$ cat src/rtl/pipeline_hold_ctrl_pkg.sv
// ---------------------------------------------------------------------------
// pipeline_hold_ctrl_pkg
// Shared definitions for the pipeline hold/flush sequencer:
//   - ctrlState_t   : FSM state encodings (RUN, FLUSH, STALL_EX, STALL_MEM)
//   - HOLD_*        : bit positions of each controlled stage register in the
//                     HoldFlag / FlushFlag buses
//   - HOLD_BUS_W    : natural width of the hold/flush buses
//   - satInc32      : saturating increment used by the optional perf counters
// Optional feature macro used by the top: HOLD_PERF_CNT_EN
// ---------------------------------------------------------------------------
package pipeline_hold_ctrl_pkg;

    typedef enum logic [1:0] {
        STATE_RUN       = 2'd0,
        STATE_FLUSH     = 2'd1,
        STATE_STALL_EX  = 2'd2,
        STATE_STALL_MEM = 2'd3
    } ctrlState_t;

    localparam int HOLD_PC     = 0;
    localparam int HOLD_IF2ID  = 1;
    localparam int HOLD_ID2EX  = 2;
    localparam int HOLD_EX2MEM = 3;

    localparam int HOLD_BUS_W  = 4;

    // Wide enough for the largest legal flush length (7)
    localparam int FLUSH_CNT_W = 3;

    localparam int PERF_CNT_W  = 32;

    // Increment that sticks at all-ones instead of wrapping
    function automatic logic [PERF_CNT_W-1:0] satInc32(input logic [PERF_CNT_W-1:0] value);
        if (value == {PERF_CNT_W{1'b1}}) begin
            return value;
        end
        return value + 1'b1;
    endfunction

endpackage

$ cat src/rtl/pipeline_hold_ctrl_flush.sv
// ---------------------------------------------------------------------------
// pipeline_flush_counter
// Down-counter that times the front-end flush bubble after a redirect.
// Ports:
//   Clk        in   system clock
//   Rst        in   asynchronous active-low reset (count clears to 0)
//   load       in   load loadValue this cycle (takes priority)
//   loadValue  in   value loaded on a redirect
//   dec        in   decrement request (ignored at zero)
//   freeze     in   hold the count regardless of dec
//   zero       out  count == 0
//   lastCycle  out  count == 1, i.e. this decrement reaches zero
// ---------------------------------------------------------------------------
module pipeline_flush_counter #(
    parameter int WIDTH = 3
) (
    input  logic             Clk,
    input  logic             Rst,
    input  logic             load,
    input  logic [WIDTH-1:0] loadValue,
    input  logic             dec,
    input  logic             freeze,
    output logic             zero,
    output logic             lastCycle
);

    logic [WIDTH-1:0] count;

    // Load beats decrement; a frozen counter keeps its value while a data
    // memory stall is in progress so the flush resumes where it left off.
    always_ff @(posedge Clk or negedge Rst) begin
        if (!Rst) begin
            count <= '0;
        end else if (load) begin
            count <= loadValue;
        end else if (dec && !freeze && (count != '0)) begin
            count <= count - 1'b1;
        end
    end

    assign zero      = (count == '0);
    assign lastCycle = (count == WIDTH'(1));

endmodule

$ cat src/rtl/pipeline_hold_ctrl.sv
// ---------------------------------------------------------------------------
// pipeline_hold_ctrl
// Central hold/flush sequencer for the 5-stage pipeline. Arbitrates stall and
// redirect requests (MemWait > JumpReqEx > ExBusy > LoadUseId > FetchWait)
// and drives per-stage hold/flush flags to the Pc, If2Id, Id2Ex and Ex2Mem
// buffer registers, plus a registered redirect target for Pc.
// Ports:
//   Clk          in   system clock
//   Rst          in   asynchronous active-low reset
//   JumpReqEx    in   Ex resolved a taken branch/jump
//   JumpAddrEx   in   redirect target from Ex
//   LoadUseId    in   Id load-use hazard
//   ExBusy       in   multi-cycle Ex operation in progress
//   FetchWait    in   instruction memory not ready
//   MemWait      in   data memory not ready
//   HoldFlag     out  per-stage hold (bit0 Pc .. bit3 Ex2Mem)
//   FlushFlag    out  per-stage bubble insert
//   JumpEnOut    out  Pc redirect strobe
//   JumpAddrOut  out  registered Pc redirect target
//   StateOut     out  current FSM state (debug)
//   StallCntOut  out  saturating stall-cycle count  (HOLD_PERF_CNT_EN only)
//   FlushCntOut  out  saturating accepted-jump count (HOLD_PERF_CNT_EN only)
// Optional feature macro: HOLD_PERF_CNT_EN
// ---------------------------------------------------------------------------
module pipeline_hold_ctrl
    import pipeline_hold_ctrl_pkg::*;
#(
    parameter int ADDR_W       = 64,
    parameter int FLUSH_CYCLES = 2,
    parameter int STAGES       = 4
) (
    input  logic              Clk,
    input  logic              Rst,
    input  logic              JumpReqEx,
    input  logic [ADDR_W-1:0] JumpAddrEx,
    input  logic              LoadUseId,
    input  logic              ExBusy,
    input  logic              FetchWait,
    input  logic              MemWait,
    output logic [STAGES-1:0] HoldFlag,
    output logic [STAGES-1:0] FlushFlag,
    output logic              JumpEnOut,
    output logic [ADDR_W-1:0] JumpAddrOut,
    output logic [1:0]        StateOut
`ifdef HOLD_PERF_CNT_EN
   ,output logic [PERF_CNT_W-1:0] StallCntOut,
    output logic [PERF_CNT_W-1:0] FlushCntOut
`endif
);

    localparam logic [FLUSH_CNT_W-1:0] FLUSH_LOAD = FLUSH_CNT_W'(FLUSH_CYCLES - 1);

    ctrlState_t state;
    ctrlState_t stateNext;
    ctrlState_t savedState;
    ctrlState_t effState;

    logic [STAGES-1:0] holdRaw;
    logic [STAGES-1:0] flushRaw;
    logic              jumpAccept;
    logic              cntDec;
    logic              cntZero;
    logic              cntLast;

    // While parked in STALL_MEM the controller behaves as the state class it
    // was interrupted in, so the cycle MemWait drops already does useful work
    // (no dead cycle between the memory stall and the resumed flush/stall).
    assign effState = (state == STATE_STALL_MEM) ? savedState : state;

    // State register plus the remembered class to resume after a memory stall.
    always_ff @(posedge Clk or negedge Rst) begin
        if (!Rst) begin
            state      <= STATE_RUN;
            savedState <= STATE_RUN;
        end else begin
            state <= stateNext;
            if (MemWait) begin
                savedState <= effState;
            end
        end
    end

    // Priority decode of requests into next state and per-stage flags.
    // STALL_EX with ExBusy low decodes exactly like RUN, which is what makes
    // the return from a multi-cycle Ex op cost no extra cycle. A jump seen in
    // FLUSH is dropped because Ex only holds a bubble there.
    always_comb begin
        stateNext  = state;
        holdRaw    = '0;
        flushRaw   = '0;
        jumpAccept = 1'b0;
        cntDec     = 1'b0;
        if (MemWait) begin
            stateNext = STATE_STALL_MEM;
            holdRaw   = '1;
        end else begin
            case (effState)
                STATE_FLUSH: begin
                    flushRaw[HOLD_IF2ID] = 1'b1;
                    cntDec               = 1'b1;
                    stateNext            = (cntLast || cntZero) ? STATE_RUN : STATE_FLUSH;
                end
                default: begin
                    if (JumpReqEx) begin
                        jumpAccept           = 1'b1;
                        flushRaw[HOLD_IF2ID] = 1'b1;
                        flushRaw[HOLD_ID2EX] = 1'b1;
                        stateNext            = (FLUSH_CYCLES > 1) ? STATE_FLUSH : STATE_RUN;
                    end else if (ExBusy) begin
                        holdRaw[HOLD_PC]      = 1'b1;
                        holdRaw[HOLD_IF2ID]   = 1'b1;
                        holdRaw[HOLD_ID2EX]   = 1'b1;
                        flushRaw[HOLD_EX2MEM] = 1'b1;
                        stateNext             = STATE_STALL_EX;
                    end else if (LoadUseId) begin
                        holdRaw[HOLD_PC]     = 1'b1;
                        holdRaw[HOLD_IF2ID]  = 1'b1;
                        flushRaw[HOLD_ID2EX] = 1'b1;
                        stateNext            = STATE_RUN;
                    end else if (FetchWait) begin
                        holdRaw[HOLD_PC]     = 1'b1;
                        flushRaw[HOLD_IF2ID] = 1'b1;
                        stateNext            = STATE_RUN;
                    end else begin
                        stateNext = STATE_RUN;
                    end
                end
            endcase
        end
    end

    // A stage that is both held and flushed must take the bubble.
    assign HoldFlag  = holdRaw & ~flushRaw;
    assign FlushFlag = flushRaw;
    assign JumpEnOut = jumpAccept;
    assign StateOut  = state;

    // Redirect target only moves on an accepted jump.
    always_ff @(posedge Clk or negedge Rst) begin
        if (!Rst) begin
            JumpAddrOut <= '0;
        end else if (jumpAccept) begin
            JumpAddrOut <= JumpAddrEx;
        end
    end

    pipeline_flush_counter #(
        .WIDTH(FLUSH_CNT_W)
    ) flushCounter (
        .Clk      (Clk),
        .Rst      (Rst),
        .load     (jumpAccept),
        .loadValue(FLUSH_LOAD),
        .dec      (cntDec),
        .freeze   (MemWait),
        .zero     (cntZero),
        .lastCycle(cntLast)
    );

`ifdef HOLD_PERF_CNT_EN
    logic [PERF_CNT_W-1:0] stallCnt;
    logic [PERF_CNT_W-1:0] flushCnt;

    // Saturating event counters: any held stage counts as a stall cycle,
    // every accepted redirect counts as a flush event.
    always_ff @(posedge Clk or negedge Rst) begin
        if (!Rst) begin
            stallCnt <= '0;
            flushCnt <= '0;
        end else begin
            if (|HoldFlag) begin
                stallCnt <= satInc32(stallCnt);
            end
            if (jumpAccept) begin
                flushCnt <= satInc32(flushCnt);
            end
        end
    end

    assign StallCntOut = stallCnt;
    assign FlushCntOut = flushCnt;
`endif

endmodule

$ cat config.mk
export PLATFORM = ihp-sg13g2
export DESIGN_NAME = pipeline_hold_ctrl
export DESIGN_NICKNAME = d
export VERILOG_FILES = /design/src/rtl/pipeline_hold_ctrl_pkg.sv /design/src/rtl/pipeline_hold_ctrl_flush.sv /design/src/rtl/pipeline_hold_ctrl.sv
export SDC_FILE = /design/constraint.sdc
export NUM_CORES = 1
export LEC_CHECK = 0
export BUFFER_PORTS_ARGS = -buffer_cell sg13g2_buf_2
export CORE_MARGIN = 20
export CORE_UTILIZATION = 30
export DETAILED_ROUTE_END_ITERATION = 10
export REMOVE_ABC_BUFFERS = 1
export SLEW_MARGIN = 20
export SYNTH_ARGS = -nofsm -noshare
export SYNTH_HDL_FRONTEND = slang
export SYNTH_SLANG_ARGS = --single-unit
export TNS_END_PERCENT = 100
$ cat constraint.sdc
create_clock -name Clk -period 1.04 [get_ports Clk]
set_input_delay 0.156 -clock Clk [delete_from_list [all_inputs] [get_ports Clk]]
set_output_delay 0.156 -clock Clk [all_outputs]
set_load 0.01 [all_outputs]
Yosys cells after proc, flatten, opt, wreduce, memory -nomap -nowiden

Cells that the tools add are included.

$add $sub $neg: 1
Eq/ne operators: 3
Muxes and demuxes: 29
Bitwise operators: 2
Reductions and logical operators: 7

Operator list:

| cell                  | count |
|---|---|
| $mux W2               | 9 |
| $mux W3               | 6 |
| $mux W1               | 14 |
| $and A4 B4 Y4         | 1 |
| $not A4 Y4            | 1 |
| $eq A3 B1 Y1 const B  | 1 |
| $logic_not A3 Y1      | 1 |
| $reduce_bool A3 Y1    | 1 |
| $sub A3 B1 Y3 const B | 1 |
| $eq A2 B1 Y1 const B  | 1 |
| $eq A2 B2 Y1 const B  | 1 |
| $logic_and A1 B1 Y1   | 2 |
| $reduce_bool A2 Y1    | 1 |
| $logic_not A1 Y1      | 1 |
| $logic_or A1 B1 Y1    | 1 |

Register bits after elaboration: 71
Input bits: 71
Output and inout bits: 75
Word-level logic and storage cells: 46

Depth between registers and ports, before layout

Gate-level depths: netlist of the first run.

Word-level depth: 9
Gate-level depth with buffers: 6
Depth with buffers taken out: 4

By module

From an unflattened synthesis of the first run, not the netlist that was laid out.

Cells, all modules: 194
Area total of the unflattened synthesis: 5247.2 sq um

Modules (own cells, without submodules):

| module                 | times used | cells each | area each (sq um) | sequential area each (sq um) |
|---|---|---|---|---|
| pipeline_hold_ctrl     | 1          | 172        | 4924.3            | 3331.2 |
| pipeline_flush_counter | 1          | 22         | 322.9             | 147.0 |

Least setup slack after synthesis of the first run

OpenSTA, ideal clock, no wires.

Kind: register to register
From: register savedState[1]
To: register JumpAddrOut[0]
Library setup time: 0.122 ns
Data arrival time: 0.825 ns
Data required time: 0.918 ns
Setup slack: 0.093 ns
Stages on the path, launching flop included: 7
Path buffers: 2
Period minus slack after synthesis: 0.947 ns
Cell sequence: dfrbpq_1 nand2b_1 a21oi_2 nor3_2 buf_8 buf_8 mux2_1

Cells in the longest elaborated chain, start to end: 4

Ends and longest elaborated chain:

| what                   | RTL line                  | text |
|---|---|---|
| start, declared        | pipeline_hold_ctrl.sv:55  | `ctrlState_t savedState;` |
| start signal, assigned | pipeline_hold_ctrl.sv:78  | `savedState <= effState;` |
| $mux W2                | pipeline_hold_ctrl.sv:68  | `assign effState = (state == STATE_STALL_MEM) ? savedState : state;` |
| $eq A2 B1 Y1           | pipeline_hold_ctrl.sv:97  | `case (effState)` |
| $mux W1                | pipeline_hold_ctrl.sv:97  |  |
| $mux W1                | pipeline_hold_ctrl.sv:93  | `if (MemWait) begin` |
| end signal, assigned   | pipeline_hold_ctrl.sv:143 | `JumpAddrOut <= JumpAddrEx;` |
| end, declared          | pipeline_hold_ctrl.sv:43  | `output logic [ADDR_W-1:0] JumpAddrOut,` |

Every way passes these cells.
A chain may end at the register's enable or synchronous reset.

Worst setup path after layout of the first run

From: register savedState[1]
To: output port FlushFlag[1]

Cells in the longest elaborated chain, start to end: 4

Ends and longest elaborated chain:

| what          | RTL line                 | text |
|---|---|---|
| $mux W2       | pipeline_hold_ctrl.sv:68 |  |
| $eq A2 B1 Y1  | pipeline_hold_ctrl.sv:97 |  |
| $mux W1       | pipeline_hold_ctrl.sv:97 |  |
| $mux W3       | pipeline_hold_ctrl.sv:93 |  |
| end, declared | pipeline_hold_ctrl.sv:41 | `output logic [STAGES-1:0] FlushFlag,` |

Every way passes these cells.

==> metrics.md, run 1 <==
| Metric | Value |
|---|---|
| Outcome | `finished with violations` |
| Failing checks | `max-fanout violations, negative setup slack` |
| Worst r2r dst | `JumpAddrOut[2]` |
| Total Routing Usage GR | `0.0556` |
| WP depth | `5` |
| Pre-CTS setup slack | `-19.9 ps` |
| I/O Pins | `146` |
| Highest routed layer | `Metal4` |
| Fin crit share | `1.15` |
| Area leader, netlist | `dfrbpq_1` |
| Worst min path class | `in -> reg` |
| Synth warn | `1` |
| Worst Max-Slew Pin Slew | `203 ps` |
| Final Slew Violations | `0` |
| Die area | `29500 µm²` |
| Layout Nets | `502` |
| Vias in the first global route | `2395` |
| Core area | `16900 µm²` |
| Die Height | `172 µm` |
| Clock slew at reported path FFs | `30 ps` |
| Critical-path top delay cell | `dfrbpq_1` |
| Starting Density | `0.308` |
| WS Path Type | `reg -> out` |
| Maximum buffer depth of the clock tree | `2` |
| First-pass GRT wire length | `17600 µm` |
| Seq cells post-synth | `71` |
| CP endpoint | `FlushFlag[1]` |
| Metal4 wire len | `15 µm` |
| CTS Root Cell | `buf_4` |
| Fin. Hold Viols | `0` |
| Wirelength, routed | `12900 µm` |
| Fin crit period | `1200 ps` |
| Via count | `2213` |
| Post-DP HPWL | `9330 µm` |
| Sequential fraction of the synthesis area | `0.667` |
| Largest net degree at the start of global routing | `17` |
| R2r setup slk | `-70 ps` |
| Grt total ovfl | `0` |
| Max IR drop VDD | `8.02 mV` |
| Unrepaired setup endpoints after global routing | `true` |
| Crit path largest cell delay | `170 ps` |
| Post-route ant nets | `0` |
| Crit end category | `primary output` |
| Family with the most delay on the worst path | `compound AO/OA/AOI/OAI gates` |
| Syn-to-layout area delta | `59.7%` |
| Highest Clock Rate | `0.835 GHz` |
| Hold path depth | `2` |
| Die X | `172 µm` |
| Tap cells | `0` |
| Pwr/cell area | `1320 nW/µm²` |
| CTS tree | `built` |
| # fillers | `915` |
| Crit path from | `savedState[1]` |
| IO buf count | `144` |
| Total of max-cap violations | `0` |
| Drt pass-1 iters | `4` |
| CP Launch Type | `register` |
| Post-synth top area share | `0.667` |
| Post-synth cell types | `22` |
| Initial antenna violation count | `0` |
| DR vias/cell | `5.05` |
| CTS buffer count | `17` |
| Mapped Avg Cell Area | `27.4 µm²` |
| WL Metal2 | `7170 µm` |
| Share of cells above drive strength 1 | `0.450` |
| Worst path cell trace | `nand2b_2 > a21o_2 > buf_1 > a21oi_2 > buf_2` |
| Max transition margin | `0.919` |
| Setup slack after layout | `-158 ps` |
| Synthesized area | `5210 µm²` |
| Buf/Inv on CP | `2` |
| Clock Skew | `6.46 ps` |
| Util after Layout | `0.493` |
| Critical Path RT | `880 ps` |
| Max-fanout violation count | `1` |
| Setup Viol. Count Final | `39` |
| Initial DRC Count | `131` |
| Arrival time worst endpoint | `1040 ps` |
| # diodes | `0` |
| Final Wtd Congestion | `0.560` |
| Cells after Synth | `190` |
| Detailed-route DRC error count | `0` |
| Clock sink count | `71` |
| Routed wire per std cell | `29.4 µm` |
| Rows | `34` |
| Clock Latency Late Sink | `330 ps` |
| CTS HTree Levels | `4` |
| Critical path peak fanout | `5` |
| Wire length on Metal3 | `5680 µm` |
| Static Leak | `621 nW` |
| Reg2reg path depth | `8` |
| Reg-to-Reg Start | `savedState[1]` |
| Top post-synthesis cells by area | `dfrbpq_1 67%, mux2_1 23%, buf_8 2.7%` |
==> stage by stage <==
stage	area (µm²)	instances	hold WS [ps]	power (W)	setup TNS [ps]
detailed placement	6680	352	274	0.00868	-139
finish	8330	438	20.1	0.0110	-2580
global placement	6680	352	274	0.00864	-62.6
CTS	7670	404	0.617	0.0109	-6020
global route	8330	438	0.0545	0.0115	-7780
floorplan	5030	178	228	0.00725	-88910
==> worst min-delay path by stage <==
stage,slack [ps],from,to
after floorplan,230,MemWait,savedState[0]
after global placement,270,flushCounter.count[2],flushCounter.count[2]
after detailed placement,270,savedState[1],savedState[1]
after CTS,0.6,JumpAddrEx[30],JumpAddrOut[30]
after global routing,0.05,JumpAddrEx[46],JumpAddrOut[46]
final,20,JumpAddrEx[42],JumpAddrOut[42]
==> logic make-up (layout without fill, tap and decap cells) <==
kind of cell	count (synthesis)	in the layout	synth area share
flip-flops	71	71	0.667
multiplexers	65	65	0.226
buffers and inverters	19	267	0.0432
AND/OR/NAND/NOR	18	18	0.0310
AO/OA/AOI/OAI	16	16	0.0310
other	1	1	0.00139
==> worst reg2reg max path, delay by kind of cell, from the launching register on <==
kind / cells / stage delay (ps)
DFF: 1 / 180
muxes: 1 / 160
buffers and inverters: 4 / 370
AOI/OAI and AO/OA: 1 / 70
and+or+nand+nor: 2 / 200
==> layout make-up <==
class                      instances  area [µm²]  share of cell area
clock buffer                      17         392              0.0471
clock inverter                     9        49.0             0.00588
inverter                           7        38.1             0.00458
multi-input combinational         99        1540               0.185
sequential                        71        3480               0.418
tie                                1        7.26            0.000872
timing repair buffer             234        2820               0.339
==> placed cells by master, fill, tap and decap left out, types with 3 or more instances in the layout <==
cell type / count
buf_2: 148
dfrbpq_1: 70
mux2_1: 65
dlygate4sd3_1: 48
buf_8: 32
buf_1: 17
inv_1: 16
a21oi_1: 7
buf_16: 4
nor2_1: 3
or2_1: 3
o21ai_1: 3
==> where the power goes <==
| group | internal, W | switching, W |
|---|---|---|
| combinational | 0.00191 | 0.00122 |
| sequential | 0.00549 | 0.000442 |
| clock | 0.00118 | 0.000745 |
==> metal layers <==
metal / GRT usage / vias up
Metal3: 0.0916 / 10
Metal2: 0.136 / 999
Metal1: - / 1204
Metal4: 0 / 0
Metal5: 0 / -
==> sequential cells by signal, summed over array words and instances (netlist names) <==
register / count
flushCounter.count: 3
StateOut: 2
savedState: 2
JumpAddrOut: 64
==> repair_timing <==
item                       4_1_cts  5_1_grt
hold buffers                    19       29
cloned                           0        0
pin swaps                        5        3
hold endpoints to repair        19       29
setup endpoints to repair       26       71
resized for setup               26       18
setup buffers                    9        7
==> synth_stat cells, drive strengths merged <==
library cell / instances
nor4: 1
tielo: 1
dfrbpq: 71
nor2b: 1
a22oi: 2
nor2: 4
or2: 3
o21ai: 3
and2: 1
inv: 7
nand2b: 1
a21oi: 9
buf: 12
nand3b: 1
nor3: 2
mux2: 65
nand2: 4
a21o: 2
No activity file was read; power rests on OpenSTA's default activity.
==> inputs of run 2 (changes only) <==
--- a/config.mk
+++ b/config.mk
@@ -7,9 +7,9 @@
 export LEC_CHECK = 0
 export BUFFER_PORTS_ARGS = -buffer_cell sg13g2_buf_2
 export CORE_MARGIN = 20
-export CORE_UTILIZATION = 30
+export CORE_UTILIZATION = 45
 export DETAILED_ROUTE_END_ITERATION = 10
-export REMOVE_ABC_BUFFERS = 1
+export PLACE_DENSITY = 0.78
 export SLEW_MARGIN = 20
 export SYNTH_ARGS = -nofsm -noshare
 export SYNTH_HDL_FRONTEND = slang
==> metrics.md, run 2 (synthesized netlist as in run 1, its figures left out) <==
| Metric | Value |
|---|---|
| Via count | `2205` |
| Metal3 Usage GRT | `0.118` |
| CTS Root Cell | `buf_4` |
| Most frequent cells in the layout | `148 x buf_2, 71 x dfrbpq_1, 65 x mux2_1, 28 x dlygate4sd3_1` |
| Vias in the first global route | `2336` |
| Outcome | `finished with violations` |
| Pre-CTS setup slack | `-7.52 ps` |
| CTS buffer count | `17` |
| Starting Density | `0.477` |
| IO buf count | `144` |
| I/O Pins | `146` |
| Metal4 usage | `0` |
| Post-DP HPWL | `9520 µm` |
| Setup slack after layout | `-173 ps` |
| Rows | `27` |
| Final Non-Filler Cells | `423` |
| Maximum buffer depth of the clock tree | `2` |
| Util after Layout | `0.740` |
| Layout Nets | `487` |
| Crit path largest cell delay | `180 ps` |
| Fin crit period | `1210 ps` |
| First-pass GRT wire length | `17300 µm` |
| Routed wire per std cell | `29.9 µm` |
| Initial DRC Count | `112` |
| Critical-path top delay cell | `dfrbpq_1` |
| Die area | `21800 µm²` |
| Share of cells above drive strength 1 | `0.447` |
| Clock Skew | `3.57 ps` |
| Highest Clock Rate | `0.824 GHz` |
| Pwr/cell area | `1360 nW/µm²` |
| Clock sink count | `71` |
| Largest Register | `JumpAddrOut` |
| Post-route ant nets | `0` |
| Die Height | `148 µm` |
| DR vias/cell | `5.21` |
| Max IR drop VDD | `9.75 mV` |
| Final Wtd Congestion | `0.590` |
| Hold WS | `16.5 ps` |
| Initial antenna violation count | `0` |
| Worst Max-Slew Pin Slew | `241 ps` |
| Max-fanout violation count | `1` |
| # fillers | `451` |
| Core area | `10900 µm²` |
| CP Launch Type | `register` |
| R2r setup slk | `-10 ps` |
| Clock Latency Late Sink | `330 ps` |
| Detailed-route DRC error count | `0` |
| CTS HTree Levels | `4` |
| Crit end category | `primary output` |
| Largest net degree at the start of global routing | `17` |
| Tap cells | `0` |
| Fin crit share | `1.17` |
| Failing checks | `max-fanout violations, negative setup slack` |
| Busiest layer in global routing | `Metal2` |
| Final Power | `0.0110 W` |
| Placed cells | `362` |
| Total of max-cap violations | `0` |
| Syn-to-layout area delta | `55.1%` |
| Die X | `148 µm` |
| Fin. Hold Viols | `0` |
| Most common cell after layout, fill and taps aside | `buf_2` |
| Top flop regs | `JumpAddrOut x64, flushCounter.count x3` |
| CTS tree | `built` |
| Worst path cell trace | `nand2b_1 > buf_1 > a21o_2 > a21o_1 > buf_2` |
| Critical Path RT | `880 ps` |
| Max reg flops | `64` |
| Wirelength, routed | `12600 µm` |
| Clock slew at reported path FFs | `30 ps` |
| Unrepaired setup endpoints after global routing | `true` |
| Final Slew Violations | `0` |
| Setup Viol. Count Final | `11` |
| Worst min path class | `in -> reg` |
| WS Path Type | `reg -> out` |
| Arrival time worst endpoint | `1060 ps` |
| Total Routing Usage GR | `0.0748` |
| Grt total ovfl | `0` |
| Max transition margin | `0.904` |
| Syn_nets | `261` |
| # diodes | `0` |
| Critical path peak fanout | `5` |
| Drt pass-1 iters | `4` |
| Grt Metal2 use | `0.190` |
| Static Leak | `261 nW` |
## run 2: cell count changes in the layout (fill, tap and decap cells not counted), moves of 5 or more
| cell | change |
|---|---|
| buf_8 | -7 |
| buf_1 | +8 |
| buf_16 | +5 |
| dlygate4sd3_1 | -20 |
## run 2: path summary, 6_finish.rpt
path                                 from              end  cells past startpoint
setup / recovery            savedState[1]      HoldFlag[1]                      5
hold / removal             JumpAddrEx[29]  JumpAddrOut[29]                      2
setup reg to reg            savedState[1]   JumpAddrOut[9]                      7
hold reg to reg             savedState[1]    savedState[1]                      2
max in group asynchronous             Rst   JumpAddrOut[7]                      4
min in group asynchronous             Rst  JumpAddrOut[53]                      1
## run 2: power by group
part           switching, W  internal, W
Combinational       0.00125      0.00192
Sequential         0.000434      0.00549
Clock              0.000744      0.00118
Total               0.00242      0.00859
## run 2: worst max-delay path, delay by kind of cell (launching register included)
kind            cells  cell delay (ps)
compound gates      2              290
buf+inv             2              160
flops               1              180
simple gates        1              100
## run 2: routing by layer
layer,share of wire,routed length [µm]
Metal3,0.42,5320
Metal2,0.56,7080
Metal5,0,0
Metal4,0.018,230
## run 2: timing repair
item / 4_1_cts / 5_1_grt
resized for setup: 19 / 18
setup buffers: 8 / 2
setup endpoints to repair: 15 / 68
pin swaps: 5 / 4
hold buffers: 0 / 28
cloned: 0 / 0
hold endpoints to repair: 0 / 28
## run 2: per-stage QoR
step	instance area, µm²	TNS [ps]
floorplan	5210	0
global placement	6760	0
detailed placement	6770	-20.9
CTS	7420	-4570
global route	8080	-3060
finish	8080	-1100
## run 2: cell type report
| type | count | area (µm²) | share of cell area |
|---|---|---|---|
| clock inverter | 9 | 49.0 | 0.00606 |
| sequential | 71 | 3480 | 0.430 |
| clock buffer | 17 | 392 | 0.0485 |
| inverter | 7 | 38.1 | 0.00471 |
| timing repair buffer | 219 | 2600 | 0.322 |
| multi-input combinational | 99 | 1520 | 0.188 |
| tie | 1 | 7.26 | 0.000898 |
==> inputs of run 3 (changes only) <==
==> constraint.sdc (replaced) <==
create_clock -name Clk -period 1.48 [get_ports Clk]
set_input_delay 0.222 -clock Clk [delete_from_list [all_inputs] [get_ports Clk]]
set_output_delay 0.222 -clock Clk [all_outputs]
set_load 0.01 [all_outputs]
==> metrics.md, run 3 (synthesized netlist as in run 1, its figures left out) <==
| Metric | Value |
|---|---|
| Layout Nets | `442` |
| Detailed-route DRC error count | `0` |
| Final Wtd Congestion | `0.588` |
| Worst Max-Slew Pin Slew | `220 ps` |
| Worst path cell trace | `nor2b_1 > a21o_1 > nand2_1 > nor2_1 > buf_2` |
| Crit path largest cell delay | `220 ps` |
| Total Routing Usage GR | `0.0713` |
| Die X | `148 µm` |
| Metal4 wire len | `69 µm` |
| Hold endpoint | `JumpAddrOut[29]` |
| DR vias/cell | `5.30` |
| Syn-to-layout area delta | `34.2%` |
| Hold WS | `76.6 ps` |
| CTS tree | `built` |
| Wirelength, routed | `11400 µm` |
| Cts repair resizes | `0` |
| Maximum buffer depth of the clock tree | `2` |
| WL Metal2 | `6030 µm` |
| Max IR drop VDD | `9.83 mV` |
| Fin. Hold Viols | `0` |
| CTS Root Cell | `buf_4` |
| Worst r2r dst | `JumpAddrOut[33]` |
| Util after Layout | `0.641` |
| Fin crit share | `0.935` |
| Top flop regs | `JumpAddrOut x64, flushCounter.count x3` |
| Clock Latency Late Sink | `330 ps` |
| Wire length on Metal3 | `5290 µm` |
| Failing checks | `max-fanout violations` |
| Syn_nets | `261` |
| Rows | `27` |
| Hold path depth | `2` |
| Clock slew at reported path FFs | `30 ps` |
| Core area | `10900 µm²` |
| Arrival time worst endpoint | `1160 ps` |
| WS Path Type | `reg -> out` |
| First-pass GRT wire length | `16200 µm` |
| Initial antenna violation count | `0` |
| Worst min path class | `in -> reg` |
| Initial DRC Count | `75` |
| # diodes | `0` |
| Setup bufs post-CTS | `0` |
| Largest Register | `JumpAddrOut` |
| Max transition margin | `0.912` |
| Routed wire per std cell | `30.1 µm` |
| Share of cells above drive strength 1 | `0.442` |
| CTS HTree Levels | `4` |
| I/O Pins | `146` |
| Post-DP HPWL | `9350 µm` |
| Hold_sp | `JumpAddrEx[29]` |
| Final Power | `0.00735 W` |
| Drt pass-1 iters | `4` |
| Critical-path top delay cell | `dfrbpq_1` |
| Highest Clock Rate | `0.723 GHz` |
| Most frequent cells in the layout | `148 x buf_2, 71 x dfrbpq_1, 65 x mux2_1, 26 x buf_1` |
| Sum Neg Setup Slack | `0 ps` |
| Post-route ant nets | `0` |
| Largest net degree at the start of global routing | `17` |
| Vias in the first global route | `2234` |
| Most common cell after layout, fill and taps aside | `buf_2` |
| IO buf count | `144` |
| Unrepaired setup endpoints after global routing | `false` |
| Die area | `21800 µm²` |
| Pwr/cell area | `1050 nW/µm²` |
| Critical Path RT | `1260 ps` |
| Post-CTS Hold Buffers | `0` |
| # fillers | `549` |
| Clock sink count | `71` |
| Static Leak | `295 nW` |
| CP Launch Type | `register` |
| Die Height | `148 µm` |
| Total of max-cap violations | `0` |
| R2r setup slk | `280 ps` |
| Fin crit period | `1380 ps` |
| Outcome | `finished with violations` |
| Max reg flops | `64` |
| Starting Density | `0.477` |
| Critical path peak fanout | `7` |
| Tap cells | `0` |
| Reg-to-Reg Start | `savedState[1]` |
| CTS buffer count | `17` |
| Via count | `2003` |
| Highest routed layer | `Metal4` |
| Final Slew Violations | `0` |
| Max-fanout violation count | `1` |
| Crit end category | `primary output` |
| Setup Viol. Count Final | `0` |
| Grt total ovfl | `0` |
| Clock Skew | `4.07 ps` |
| Reg2reg path depth | `6` |
-- run 3: area by class of cell --
| type | instances | area [µm²] | area share |
|---|---|---|---|
| clock buffers | 17 | 392 | 0.0560 |
| clock inverters | 9 | 49.0 | 0.00700 |
| inverters | 7 | 38.1 | 0.00544 |
| multi-input cells | 99 | 1500 | 0.215 |
| flip-flops and latches | 71 | 3480 | 0.497 |
| tie cells | 1 | 7.26 | 0.00104 |
| repair buffers | 174 | 1530 | 0.219 |
-- run 3: critical path: cells and delay by family, from the launching register on --
family	cells	cell delay (ps)
AND/OR/NAND/NOR	3	320
flip-flops	1	220
buffers and inverters	1	100
AO/OA/AOI/OAI	1	190
-- run 3: how the worst max path moves through the flow --
stage	slack (ps)	from	cells past startpoint	end
after floorplan	520	StateOut[1]	6	HoldFlag[2]
after global placement	320	savedState[1]	6	JumpAddrOut[34]
after detailed placement	270	savedState[1]	6	JumpAddrOut[25]
after CTS	110	StateOut[1]	5	FlushFlag[3]
after global routing	10	StateOut[1]	5	FlushFlag[3]
final	100	StateOut[1]	5	FlushFlag[3]
-- run 3: through the flow --
step | setup slack, ps | cells | cell area (µm²)
global placement | 316 | 352 | 6560
floorplan | 516 | 190 | 5210
detailed placement | 267 | 352 | 6560
CTS | 105 | 378 | 7000
global route | 10.2 | 378 | 7000
finish | 96.9 | 378 | 7000
-- run 3: routing by layer --
metal | global-route usage | vias up
Metal5 | 0 | -
Metal4 | 0 | 0
Metal3 | 0.118 | 16
Metal2 | 0.174 | 900
Metal1 | - | 1087
-- run 3: power by group --
part,total (W),internal [W],switching [W]
Clock,0.00135,0.000832,0.000514
Combinational,0.00186,0.00106,0.000797
Sequential,0.00415,0.00385,0.000297
